$ cat config.mk
export PLATFORM = ihp-sg13g2
export DESIGN_NAME = tdc_s3_readout_arbiter_flat
export DESIGN_NICKNAME = d
export VERILOG_FILES = /design/src/rtl/tdc_s3_pkg.sv /design/src/rtl/tdc_s3_readout_arbiter_if.sv /design/src/rtl/rr_priority_pick.sv /design/src/rtl/tdc_s3_readout_arbiter.sv /design/src/flat_wrapper.sv
export SDC_FILE = /design/constraint.sdc
export NUM_CORES = 1
export LEC_CHECK = 0
export BUFFER_PORTS_ARGS = -buffer_cell sg13g2_buf_1
export CAP_MARGIN = 30
export CORE_UTILIZATION = 50
export CTS_CLUSTER_SIZE = 8
export DETAILED_ROUTE_END_ITERATION = 10
export PLACE_DENSITY = 0.91
export SLEW_MARGIN = 20
export SYNTH_ARGS = -nofsm -noshare
export SYNTH_HDL_FRONTEND = slang
export SYNTH_SLANG_ARGS = --single-unit
$ cat constraint.sdc
create_clock -name BUS_CLK -period 4 [get_ports BUS_CLK]
set_input_delay 0.2 -clock BUS_CLK [delete_from_list [all_inputs] [get_ports BUS_CLK]]
set_output_delay 0.2 -clock BUS_CLK [all_outputs]
set_load 0.05 [all_outputs]
$ cat src/rtl/tdc_s3_pkg.sv
// Shared definitions for the tdc_s3 readout slice: word geometry, the
// identifier field, the arbiter state type and small helper functions.
package tdc_s3_pkg;

    localparam int TDC_W  = 32;
    localparam int ID_MSB = 31;
    localparam int ID_LSB = 28;
    localparam int ID_W   = ID_MSB - ID_LSB + 1;

    typedef enum logic {
        ST_IDLE  = 1'b0,
        ST_GRANT = 1'b1
    } arb_state_t;

    // Index width for n items; never below 1 so a 2-channel build still has a bit.
    function automatic int clog2(input int n);
        int r;
        r = 1;
        while ((1 << r) < n) r++;
        return r;
    endfunction

    // Overwrite the data-identifier nibble with a channel number.
    function automatic logic [TDC_W-1:0] stamp_id(input logic [TDC_W-1:0] word,
                                                  input logic [ID_W-1:0]  ch);
        logic [TDC_W-1:0] s;
        s = word;
        s[ID_MSB:ID_LSB] = ch;
        return s;
    endfunction

endpackage

$ cat src/rtl/tdc_s3_readout_arbiter_if.sv
// Channel-side and downstream-side signals of the readout arbiter.
// slave = the arbiter, master = the surrounding FIFOs / readout logic.
interface tdc_s3_readout_arbiter_if #(
    parameter int NCH = 4
);
    import tdc_s3_pkg::*;

    localparam int GW = clog2(NCH);

    logic [NCH-1:0]       CH_EN;
    logic [NCH-1:0]       CH_EMPTY;
    logic [NCH*TDC_W-1:0] CH_DATA;
    logic [NCH-1:0]       CH_READ;
    logic                 FIFO_READ;
    logic                 FIFO_EMPTY;
    logic [TDC_W-1:0]     FIFO_DATA;
    logic [TDC_W-1:0]     WORD_CNT;
    logic [GW-1:0]        GRANT;

    modport slave (
        input  CH_EN, CH_EMPTY, CH_DATA, FIFO_READ,
        output CH_READ, FIFO_EMPTY, FIFO_DATA, WORD_CNT, GRANT
    );

    modport master (
        output CH_EN, CH_EMPTY, CH_DATA, FIFO_READ,
        input  CH_READ, FIFO_EMPTY, FIFO_DATA, WORD_CNT, GRANT
    );

endinterface

$ cat src/rtl/rr_priority_pick.sv
// Round-robin search: first requester after 'last', wrapping modulo N.
// Purely combinational; 'last' itself is examined only after a full wrap.
module rr_priority_pick #(
    parameter int N = 4,
    parameter int W = 2
) (
    input  logic [N-1:0] req,
    input  logic [W-1:0] last,
    output logic         found,
    output logic [W-1:0] idx
);

    // Explicit modulo wrap so non-power-of-2 N never yields an index >= N.
    function automatic logic [W-1:0] wrap_add(input logic [W-1:0] base, input int step);
        int sum;
        sum = int'(base) + step;
        if (sum >= N) sum = sum - N;
        return W'(sum);
    endfunction

    // Walk last+1 .. last+N and keep the first hit.
    always_comb begin
        // NOTE: every output gets a default before the loop, so no path infers a latch.
        found = 1'b0;
        idx   = '0;
        for (int k = 1; k <= N; k++) begin
            if (!found && req[wrap_add(last, k)]) begin
                found = 1'b1;
                idx   = wrap_add(last, k);
            end
        end
    end

endmodule

$ cat src/rtl/tdc_s3_readout_arbiter.sv
// Merges NCH per-channel FWFT FIFOs into one FWFT stream with round-robin
// grants of at most BURST_LEN words, an optional channel-ID stamp and a
// saturating delivered-word counter.
module tdc_s3_readout_arbiter
    import tdc_s3_pkg::*;
#(
    parameter int NCH       = 4,
    parameter int BURST_LEN = 8,
    parameter bit CH_ID_EN  = 1'b0
) (
    input logic                     BUS_CLK,
    input logic                     RST,
    tdc_s3_readout_arbiter_if.slave bus
);

    localparam int              GW         = clog2(NCH);
    localparam logic [GW-1:0]   GRANT_RST  = GW'(NCH - 1);
    localparam logic [7:0]      BURST_LAST = 8'(BURST_LEN);

    arb_state_t       state, state_nxt;
    logic [GW-1:0]    grant, grant_nxt;
    logic [7:0]       burst_cnt, burst_cnt_nxt;
    logic             out_valid;
    logic [TDC_W-1:0] out_data;
    logic [TDC_W-1:0] word_cnt;

    logic [NCH-1:0]   req;
    logic             found;
    logic [GW-1:0]    pick_idx;
    logic             can_load;
    logic             drain;
    logic             grant_ok;
    logic             pop;
    logic [TDC_W-1:0] sel_data;
    logic [TDC_W-1:0] load_data;

    assign req = bus.CH_EN & ~bus.CH_EMPTY;

    rr_priority_pick #(
        .N (NCH),
        .W (GW)
    ) u_pick (
        .req   (req),
        .last  (grant),
        .found (found),
        .idx   (pick_idx)
    );

    // The output register may take a word when empty or being emptied this cycle.
    assign can_load = !out_valid || bus.FIFO_READ;
    assign drain    = out_valid && bus.FIFO_READ;
    assign grant_ok = req[grant];
    // RST gates the pop so a reset mid-burst never steals a word from the channel.
    assign pop      = (state == ST_GRANT) && can_load && grant_ok && !RST;

    assign sel_data  = bus.CH_DATA[32'(grant)*TDC_W +: TDC_W];
    assign load_data = CH_ID_EN ? stamp_id(sel_data, ID_W'(grant)) : sel_data;

    assign bus.FIFO_EMPTY = !out_valid;
    assign bus.FIFO_DATA  = out_data;
    assign bus.WORD_CNT   = word_cnt;
    assign bus.GRANT      = grant;

    // One-hot pop strobe towards the granted channel.
    always_comb begin
        bus.CH_READ = '0;
        if (pop) bus.CH_READ[grant] = 1'b1;
    end

    // Next-state logic: search in IDLE, count pops and yield in GRANT.
    always_comb begin
        state_nxt     = state;
        grant_nxt     = grant;
        burst_cnt_nxt = burst_cnt;
        unique case (state)
            ST_IDLE: begin
                if (found) begin
                    grant_nxt     = pick_idx;
                    burst_cnt_nxt = '0;
                    state_nxt     = ST_GRANT;
                end
            end
            ST_GRANT: begin
                if (!grant_ok) begin
                    state_nxt = ST_IDLE;
                end else if (pop) begin
                    burst_cnt_nxt = burst_cnt + 8'd1;
                    if (burst_cnt + 8'd1 == BURST_LAST) state_nxt = ST_IDLE;
                end
            end
            default: state_nxt = ST_IDLE;
        endcase
    end

    // Arbiter state register; GRANT resets to NCH-1 so channel 0 is searched first.
    always_ff @(posedge BUS_CLK) begin
        // NOTE: clocked blocks use <= so every register samples pre-edge values.
        if (RST) begin
            state     <= ST_IDLE;
            grant     <= GRANT_RST;
            burst_cnt <= '0;
        end else begin
            state     <= state_nxt;
            grant     <= grant_nxt;
            burst_cnt <= burst_cnt_nxt;
        end
    end

    // Output stage and saturating delivered-word counter.
    always_ff @(posedge BUS_CLK) begin
        if (RST) begin
            out_valid <= 1'b0;
            out_data  <= '0;
            word_cnt  <= '0;
        end else begin
            if (pop) begin
                out_valid <= 1'b1;
                out_data  <= load_data;
            end else if (drain) begin
                out_valid <= 1'b0;
            end
            if (drain && word_cnt != '1) word_cnt <= word_cnt + 32'd1;
        end
    end

endmodule

$ cat src/flat_wrapper.sv
// flat-port wrapper written by rule: the top's interface ports become plain ports
module tdc_s3_readout_arbiter_flat import tdc_s3_pkg::*;
#(
    parameter int NCH       = 4,
    parameter int BURST_LEN = 8,
    parameter bit CH_ID_EN  = 1'b0
)
  (BUS_CLK, RST, bus_CH_EN, bus_CH_EMPTY, bus_CH_DATA, bus_FIFO_READ, bus_CH_READ, bus_FIFO_EMPTY, bus_FIFO_DATA, bus_WORD_CNT, bus_GRANT);
  tdc_s3_readout_arbiter_if #(.NCH(NCH)) bus_i ();
  input logic BUS_CLK;
  input logic RST;
  input wire logic [$bits(bus_i.CH_EN)-1:0] bus_CH_EN;
  input wire logic [$bits(bus_i.CH_EMPTY)-1:0] bus_CH_EMPTY;
  input wire logic [$bits(bus_i.CH_DATA)-1:0] bus_CH_DATA;
  input wire logic [$bits(bus_i.FIFO_READ)-1:0] bus_FIFO_READ;
  output wire logic [$bits(bus_i.CH_READ)-1:0] bus_CH_READ;
  output wire logic [$bits(bus_i.FIFO_EMPTY)-1:0] bus_FIFO_EMPTY;
  output wire logic [$bits(bus_i.FIFO_DATA)-1:0] bus_FIFO_DATA;
  output wire logic [$bits(bus_i.WORD_CNT)-1:0] bus_WORD_CNT;
  output wire logic [$bits(bus_i.GRANT)-1:0] bus_GRANT;
  assign bus_i.CH_EN = bus_CH_EN;
  assign bus_i.CH_EMPTY = bus_CH_EMPTY;
  assign bus_i.CH_DATA = bus_CH_DATA;
  assign bus_i.FIFO_READ = bus_FIFO_READ;
  assign bus_CH_READ = bus_i.CH_READ;
  assign bus_FIFO_EMPTY = bus_i.FIFO_EMPTY;
  assign bus_FIFO_DATA = bus_i.FIFO_DATA;
  assign bus_WORD_CNT = bus_i.WORD_CNT;
  assign bus_GRANT = bus_i.GRANT;
  tdc_s3_readout_arbiter #(.NCH(NCH), .BURST_LEN(BURST_LEN), .CH_ID_EN(CH_ID_EN)) u_core (.BUS_CLK(BUS_CLK), .RST(RST), .bus(bus_i));
endmodule
==> results of run 1 <==
-- cell usage in the layout, fill, tap and decap left out, types with 7 or more instances in the layout --
master    instances
buf_1           245
nand2_1          82
dfrbpq_1         76
tiehi            76
a21oi_1          55
mux4_1           34
nor2_1           32
nor3_1           22
nand3_1          19
o21ai_1          19
inv_1            18
buf_8            16
nand4_1          14
xnor2_1          10
nor2b_1           9
nand2b_1          7
nor4_1            7
and4_1            7
-- cell families (layout without fill, tap and decap cells) --
group | count (synthesis) | in the layout | share of synthesized area
xor gates and xnor gates | 12 | 12 | 0.0206
muxes | 39 | 39 | 0.164
DFF | 76 | 76 | 0.441
other | 1 | 76 | 0.000860
buffers and inverters | 52 | 280 | 0.0505
AOI/OAI and AO/OA | 85 | 85 | 0.0974
and+or+nand+nor | 217 | 217 | 0.225
-- per-stage QoR --
step                      instance area [um2]  hold WS, ns  instances
final                                   10800        0.106        785
after global routing                    10800        0.110        785
after CTS                               10800       0.0983        785
after detailed placement                10400        0.291        764
after global placement                  10400        0.286        764
after floorplan                          8980        0.293        557
-- area by class of cell --
type	instances	area, um2	area share
clock buffers	17	392	0.0362
clock inverters	4	21.8	0.00201
inverters	14	76.2	0.00704
multi-input cells	353	4280	0.395
flip-flops and latches	76	3720	0.344
tie cells	76	552	0.0510
repair buffers	245	1780	0.164
-- where the power goes --
part | internal (mW) | total, mW | switching [mW]
logic | 0.173 | 0.327 | 0.154
registers | 1.05 | 1.07 | 0.0122
clock network | 0.304 | 0.501 | 0.197
-- path summary, 6_finish.rpt --
| path | from | to | slack (ns) |
|---|---|---|---|
| min | RST | u_core.out_valid | 0.11 |
| min reg2reg | u_core.bus.FIFO_DATA[8] | u_core.bus.FIFO_DATA[8] | 0.30 |
| max | u_core.bus.GRANT[1] | bus_CH_READ[0] | 1.79 |
| max reg2reg | u_core.bus.GRANT[1] | u_core.bus.FIFO_DATA[27] | 2.00 |
-- sequential cells by signal (all words and copies together), names as in the netlist --
register and flops:
u_core.burst_cnt 8, u_core.bus.FIFO_DATA 32, u_core.out_valid 1, u_core.state 1, u_core.bus.GRANT 2, u_core.bus.WORD_CNT 32
-- cell usage after synthesis, drive strengths merged --
cell / n / area [um2]
and4: 7 / 102
a21o: 5 / 63.5
nor2b: 9 / 81.6
dfrbpq: 76 / 3720
inv: 14 / 76.2
and3: 2 / 25.4
a221oi: 4 / 58.1
or3: 2 / 25.4
a21oi: 57 / 528
nand4: 14 / 152
tiehi: 1 / 7.26
nor3: 24 / 232
nor2: 32 / 232
o21ai: 19 / 172
nor4: 8 / 98.0
nand2b: 7 / 63.5
nand3b: 4 / 50.8
buf: 38 / 350
mux4: 34 / 1300
xor2: 2 / 29.0
and2: 6 / 54.4
nand3: 19 / 172
mux2: 5 / 90.7
nand2: 83 / 606
xnor2: 10 / 145
-- layer usage --
metal   GRT usage  share of wire  up-vias
Metal5          0        0.00010        -
Metal4    0.00135          0.034        2
Metal3      0.161           0.46      126
Metal2      0.252           0.51     2049
Metal1          -              -     2351
-- worst max-delay path: stages, from the launching register on --
cell	delay (ns)
dfrbpq_1	0.26
buf_1	0.19
buf_1	0.31
buf_1	0.32
buf_1	0.30
nor3_1	0.11
buf_1	0.20
==> impl_results.md, run 1 <==
- Status: finished, violations left
- Failing checks: fanout limit
- CTS clk-pin slew, worst paths: 0.03 ns
- Die Area: 27200 um2
- Maxcap violations: 0
- Clk_skew: 0.00488 ns
- Tmin final: 2.21 ns
- HPWL after DPL: 17200 um
- Core area: 16200 um2
- Max Freq: 453 MHz
- Pre-Repair DR Iteration Count: 4
- Sequential area share after synthesis: 0.441
- Well Taps: 0
- Setup tns final: 0 ns
- Layout cell share with drive strength beyond 1: 0.0293
- CP Data Required Time: 3.80 ns
- Fin worst setup slack: 1.79 ns
- CTS hold repair buffers: 0
- CP Capture Type: output pin
- Syn Area/Cell: 17.5 um2
- CTS tree: done
- Crit path launch type: flop
- Fin util: 0.669
- Layout area overhead: 28.3%
- Avg WL per Cell: 25.6 um
- Overall Global Routing Usage: 0.101
- TritonCTS buffer count: 17
- Initial Utilization: 0.522
- Unrepaired setup endpoints after global routing: no
- # setup viols final: 0
- Detailed Route WL: 20100 um
- Pre-CTS WS: 2.01 ns
- Clock Sinks: 76
- Final #Nets: 922
- Power Dens Cells: 175 nW/um2
- Max-fanout violation count: 1
- Worst min path class: primary input to flop
- CP Max Fanout: 8
- Synth warnings: 1
- Synthesized area: 8440 um2
- Total grt overflow: 0
- Ant diodes: 0
- DR WL Metal4: 673 um
- Least-Margin Pin Slew: 0.418 ns
- FILL cells: 771
- CTS H-tree depth: 4
- DR vias/cell: 5.77
- Post-CTS Setup Bufs: 0
- Final Wtd Congestion: 0.643
- Critical Path AT: 2.01 ns
- # DRC: 0
- Vias: 4528
- Iter 0 DRT Violations: 246
- Hold depth: 2
- Worst-Skew Late Latency: 0.33 ns
- Die Width: 165 um
- WL Metal2: 10200 um
- Rows: 33
- Crit Path Class: flop to output pin
- Seq cells post-synth: 76
- Vias in the first global route: 4676
- Post-cts resize count: 0
- Slew headroom: 0.833
- Synth cell types: 32
- Largest net degree at the start of global routing: 17
- IO Port Bufs: 209
- CTS root buf: buf_4
- First-pass GRT wire length: 31300 um
- Leakage: 392 nW
- Worst r2r path cells: 7
- Initial antenna violation count: 0
- CTS max path bufs: 2
- Synth Instances: 482
- ANT nets after route: 0
- VDD IR max: 1.67 mV
- Total Power: 1.89 mW
- Final Hold Fails: 0
- # IOs: 210
- Routed wl Metal3: 9180 um
- Die height: 165 um
- Period utilization: 0.552
- Slew Viols, Final: 0
Power figures use the tool's default switching activity.
==> run 2: changes to the inputs <==
Settings changed: CORE_UTILIZATION 50 to 46, PLACE_DENSITY 0.91 to 0.88.
Clock period 4 ns to 1.8 ns, I/O delays scaled along.
==> impl_results.md, run 2 (synthesis results as in run 1) <==
- Status: finished, violations left (unchanged)
- Failing checks: fanout limit (unchanged)
- Final Hold Fails: 0 (unchanged)
- Metal2 usage: 0.223 (was 0.252)
- Pre-Repair DR Iteration Count: 4 (unchanged)
- # IOs: 210 (unchanged)
- # setup viols final: 0 (unchanged)
- Worst-Skew Late Latency: 0.33 ns (about the same)
- DR vias/cell: 5.58 (was 5.77)
- Well Taps: 0 (unchanged)
- Busiest grt layer: Metal2 (unchanged)
- Fin util: 0.613 (was 0.669)
- Ant diodes: 0 (unchanged)
- Commonest non-fill, non-tap cells in the layout: 245 x buf_1, 82 x nand2_1, 76 x dfrbpq_1, 76 x tiehi, 55 x a21oi_1 (unchanged)
- Rows: 35 (was 33)
- Unrepaired setup endpoints after global routing: no (unchanged)
- TritonCTS buffer count: 17 (unchanged)
- Period utilization: 0.914
- Die Area: 29000 um2 (was 27200 um2)
- Vias in the first global route: 4625 (was 4676)
- Post-DP Area: 10500 um2 (was 10400 um2)
- Die Width: 170 um (was 165 um)
- HPWL after DPL: 16600 um (was 17200 um)
- Commonest non-fill, non-tap cell in the layout: buf_1 (unchanged)
- Max-fanout violation count: 1 (unchanged)
- CTS tree: done (unchanged)
- Die height: 170 um (was 165 um)
- Clock Sinks: 76 (unchanged)
- Worst min path class: primary input to flop (unchanged)
- Slew Viols, Final: 0 (unchanged)
- Layout cell share with drive strength beyond 1: 0.0342 (was 0.0293)
- Iter 0 DRT Violations: 186 (was 246)
- Vias: 4411 (was 4528)
- CTS root buf: buf_4 (unchanged)
- CTS max path bufs: 2 (unchanged)
- Leakage: 487 nW (was 392 nW)
- Final #Nets: 927 (was 922)
- Core area: 17800 um2 (was 16200 um2)
- CTS clk-pin slew, worst paths: 0.03 ns (about the same)
- Max Freq: 608 MHz
- ANT nets after route: 0 (unchanged)
- IO Port Bufs: 209 (unchanged)
- CP Data Required Time: 1.71 ns (was 3.80 ns)
- Metal4 usage: 0.00252 (was 0.00135)
- Post-cts resize count: 0 (unchanged)
- Maxcap violations: 0 (unchanged)
- VDD IR max: 11.2 mV (was 1.67 mV)
- Detailed Route WL: 19500 um (was 20100 um)
- # DRC: 0 (unchanged)
- CP Capture Type: output pin (unchanged)
- Least-Margin Pin Slew: 0.383 ns (was 0.418 ns)
- First-pass GRT wire length: 30700 um (was 31300 um)
- Avg WL per Cell: 24.7 um (was 25.6 um)
- Initial Utilization: 0.473 (was 0.522)
- Grt Metal3 use: 0.151 (was 0.161)
- Layout area overhead: 29.6% (was 28.3%)
- Pre-CTS WS: 0.340 ns (was 2.01 ns)
- Final Cell Area: 10900 um2 (was 10800 um2)
- Crit Path Class: flop to output pin (unchanged)
- Critical Path AT: 1.55 ns (was 2.01 ns)
- Crit path launch type: flop (unchanged)
- Fin worst setup slack: 0.155 ns (was 1.79 ns)
- Power Dens Cells: 386 nW/um2 (was 175 nW/um2)
- Setup tns final: 0 ns (unchanged)
- Initial antenna violation count: 0 (unchanged)
- Overall Global Routing Usage: 0.0923 (was 0.101)
- Largest net degree at the start of global routing: 17 (unchanged)
- Clk_skew: 0.00360 ns (was 0.00488 ns)
- Total grt overflow: 0 (unchanged)
- CTS H-tree depth: 4 (unchanged)
- Slew headroom: 0.847 (was 0.833)
- CP Max Fanout: 7 (was 8)
- Tmin final: 1.64 ns
- Final Wtd Congestion: 0.647 (was 0.643)
run 2: per-stage QoR:
step / instances / power [mW] / hold slack (ns)
after global placement: 768 / 3.10 / 0.285
after floorplan: 557 / 2.95 / 0.251
final: 790 / 4.22 / 0.0743
after detailed placement: 768 / 3.11 / 0.289
after CTS: 790 / 4.24 / 0.0573
after global routing: 790 / 4.38 / 0.0697
run 2: worst paths after layout:
kind | startpoint | to | slack (ns) | depth (start not counted)
hold reg to reg | u_core.bus.FIFO_DATA[4] | u_core.bus.FIFO_DATA[4] | 0.30 | 2
setup / recovery | u_core.bus.GRANT[0] | bus_CH_READ[2] | 0.16 | 6
hold / removal | bus_FIFO_READ | u_core.out_valid | 0.07 | 3
setup reg to reg | u_core.bus.GRANT[1] | u_core.bus.FIFO_DATA[29] | 0.31 | 5
run 2: area by class of cell:
class,count,area (um2)
inverter,14,76.2
clock buffer,17,392
sequential,76,3720
clock inverter,4,21.8
multi-input combinational,353,4280
fill,929,6910
tie,76,552
timing repair buffer,250,1890
run 2: report_power, final:
group / switching, mW / internal (mW)
registers: 0.0299 / 2.34
logic: 0.337 / 0.389
clock network: 0.448 / 0.675
total: 0.815 / 3.40
run 2: metal layers:
| metal | up-vias | share of wire | routed length (um) |
|---|---|---|---|
| Metal3 | 119 | 0.47 | 9190 |
| Metal1 | 2353 | - | - |
| Metal4 | 0 | 0.033 | 648 |
| Metal2 | 1939 | 0.50 | 9680 |
| Metal5 | - | 0 | 0 |
run 2: repair_timing:
item                      CTS  global route
hold buffers                1             0
hold endpoints to repair    3             0
setup buffers               0             0
run 2: critical path: stages, from the launching register on:
cell,delay [ns]
dfrbpq_1,0.25
inv_1,0.14
mux4_1,0.18
nand2b_1,0.20
buf_1,0.18
nor3_1,0.15
buf_8,0.14
==> run 3: changes to the inputs <==
Settings changed: BUFFER_PORTS_ARGS -buffer_cell sg13g2_buf_1 to -buffer_cell sg13g2_buf_4.
==> impl_results.md, run 3 (synthesis results as in run 1) <==
- Status: finished, violations left (unchanged)
- Failing checks: fanout limit (unchanged)
- Total Power: 4.36 mW (was 4.22 mW)
- Rows: 35 (unchanged)
- Least-Margin Pin Slew: 0.403 ns (was 0.383 ns)
- Reg2reg end: u_core.bus.WORD_CNT[3] (was u_core.bus.FIFO_DATA[29])
- Crit path max-delay cell type: nor4_1 (was dfrbpq_1)
- Die height: 170 um (unchanged)
- Pre-Repair DR Iteration Count: 4 (unchanged)
- Die Width: 170 um (unchanged)
- Well Taps: 0 (unchanged)
- Final #Nets: 928 (was 927)
- Total grt overflow: 0 (unchanged)
- Crit path launch type: flop (unchanged)
- Maxcap violations: 0 (unchanged)
- Crit Path Class: flop to flop (was flop to output pin)
- Final Wtd Congestion: 0.646 (was 0.647)
- Busiest grt layer: Metal2 (unchanged)
- Routed wl Metal3: 10200 um (was 9190 um)
- Critical Path AT: 1.86 ns (was 1.55 ns)
- Power Dens Cells: 351 nW/um2 (was 386 nW/um2)
- First-pass GRT wire length: 33300 um (was 30700 um)
- Worst min path class: primary input to flop (unchanged)
- ANT nets after route: 0 (unchanged)
- Tmin final: 1.68 ns (was 1.64 ns)
- Leakage: 445 nW (was 487 nW)
- CTS H-tree depth: 4 (unchanged)
- RR Startpoint: u_core.bus.WORD_CNT[27] (was u_core.bus.GRANT[1])
- Metal2 usage: 0.252 (was 0.223)
- Layout area overhead: 47.0% (was 29.6%)
- Clock power share: 0.259 (was 0.266)
- Unrepaired setup endpoints after global routing: no (unchanged)
- Internal power: 3.52 mW (was 3.40 mW)
- Largest net degree at the start of global routing: 17 (unchanged)
- Max-fanout violation count: 1 (unchanged)
- Sequential share of power: 0.543 (was 0.562)
- CP top delay family: simple AND/OR/NAND/NOR gates (was buffers and inverters)
- HPWL after DPL: 18300 um (was 16600 um)
- CTS tree: done (unchanged)
- VDD IR max: 9.04 mV (was 11.2 mV)
- Clk_skew: 0.00612 ns (was 0.00360 ns)
- Setup tns final: 0 ns (unchanged)
- CP Buf/Inv Count: 0 (was 3)
- Layout cell share with drive strength beyond 1: 0.297 (was 0.0342)
- Worst r2r path cells: 5 (unchanged)
- Detailed Route WL: 22000 um (was 19500 um)
- Reg2reg setup slack: 0.12 ns (was 0.31 ns)
- # DRC: 0 (unchanged)
- CP Data Required Time: 1.98 ns (was 1.71 ns)
- Crit path cell chain: nand4_1, nor4_1, nand3_1, nor2b_1, nor3_1 (was inv_1, mux4_1, nand2b_1, buf_1, nor3_1, buf_8)
- Vias: 4515 (was 4411)
- Slew Viols, Final: 0 (unchanged)
- Commonest non-fill, non-tap cell in the layout: buf_4 (was buf_1)
- Worst hold start: bus_FIFO_READ (unchanged)
- Net Sw Power: 833 uW (was 815 uW)
- Hold depth: 3 (unchanged)
- Vias in the first global route: 4764 (was 4625)
- DR WL Metal4: 709 um (was 648 um)
- Clock Sinks: 76 (unchanged)
- Overall Global Routing Usage: 0.102 (was 0.0923)
- Switching share of power: 0.191 (was 0.193)
- IO Port Bufs: 209 (unchanged)
- TritonCTS buffer count: 17 (unchanged)
- Slowest stage delay, CP: 0.43 ns (was 0.25 ns)
- Final Hold Fails: 0 (unchanged)
- CP Max Fanout: 6 (was 7)
- WHS Endpoint: u_core.out_valid (unchanged)
- Die Area: 29000 um2 (unchanged)
- Iter 0 DRT Violations: 249 (was 186)
- # IOs: 210 (unchanged)
- Post-CTS Setup Bufs: 0 (unchanged)
- Comb pwr share: 0.198 (was 0.172)
- Period utilization: 0.931 (was 0.914)
- CTS clk-pin slew, worst paths: 0.03 ns (about the same)
- Worst-Skew Late Latency: 0.33 ns (about the same)
- Grt Metal3 use: 0.165 (was 0.151)
- Slew headroom: 0.839 (was 0.847)
- Core area: 17800 um2 (unchanged)
- Commonest non-fill, non-tap cells in the layout: 210 x buf_4, 82 x nand2_1, 76 x dfrbpq_1, 76 x tiehi, 55 x a21oi_1 (was 245 x buf_1, 82 x nand2_1, 76 x dfrbpq_1, 76 x tiehi, 55 x a21oi_1)
- CTS max path bufs: 2 (unchanged)
- DR vias/cell: 5.71 (was 5.58)
- CTS root buf: buf_4 (unchanged)
- # setup viols final: 0 (unchanged)
- Initial antenna violation count: 0 (unchanged)
- Metal4 usage: 0.00173 (was 0.00252)
- Ant diodes: 0 (unchanged)
- CP Capture Type: flop (was output pin)
- Max Freq: 597 MHz (was 608 MHz)
- Avg WL per Cell: 27.8 um (was 24.7 um)
- WL Metal2: 11000 um (was 9680 um)
- Initial Utilization: 0.473 (unchanged)
## run 3: changes by cell type in the layout (fill, tap and decap cells not counted), sizes merged
| cell | change |
|---|---|
| buf | +1 |
## run 3: layout make-up
cell class                 count  area (um2)
fill                         800        5450
multi-input combinational    353        4280
sequential                    76        3720
timing repair buffer         251        3350
tie                           76         552
clock buffer                  17         392
inverter                      14        76.2
clock inverter                 4        21.8
## run 3: worst max path at each step
stage / slack, ns / endpoint / from / cells after the start
finish: 0.12 / u_core.bus.WORD_CNT[3] / u_core.bus.WORD_CNT[27] / 5
global route: 0.01 / u_core.bus.WORD_CNT[3] / u_core.bus.WORD_CNT[26] / 5
CTS: 0.12 / bus_CH_READ[0] / u_core.bus.GRANT[0] / 6
detailed placement: 0.22 / u_core.bus.WORD_CNT[3] / u_core.bus.WORD_CNT[26] / 5
global placement: 0.33 / u_core.bus.WORD_CNT[26] / u_core.bus.WORD_CNT[2] / 7
floorplan: 0.26 / bus_CH_READ[0] / u_core.bus.GRANT[1] / 6
## run 3: power by group through the flow
stage	Combinational (mW)	Clock, mW	Sequential [mW]
CTS	0.856	1.16	2.37
global placement	0.834	0	2.39
detailed placement	0.853	0	2.39
floorplan	0.509	0	2.44
global route	0.912	1.23	2.37
finish	0.861	1.13	2.37
## run 3: tightest hold or removal path: cells and delay by family
kind	cells	cell delay [ns]
buffers and inverters	1	0.08
AO/OA/AOI/OAI	1	0.07
AND/OR/NAND/NOR	1	0.10
## run 3: timing repair
item	CTS	global route
resized for setup	0	1
hold endpoints to repair	4	0
endpoints found under the setup margin	0	1
hold buffers	1	0
## run 3: layer usage
| layer | vias to the layer above | share of wire |
|---|---|---|
| Metal1 | 2371 | - |
| Metal3 | 121 | 0.46 |
| Metal2 | 2020 | 0.50 |
| Metal5 | - | 0.0014 |
| Metal4 | 3 | 0.032 |
## run 3: per-stage QoR
step	instance area, um2	hold WS (ns)	util	cells	setup WS [ns]
6_report	12400	0.0415	0.695	791	0.124
5_1_grt	12400	0.0231	0.695	791	0.0139
2_1_floorplan	8980	0.251	-	557	0.257
3_5_place_dp	12000	0.265	0.670	769	0.222
4_1_cts	12400	0.0250	0.695	791	0.118
3_3_place_gp	12000	0.259	0.670	769	0.333
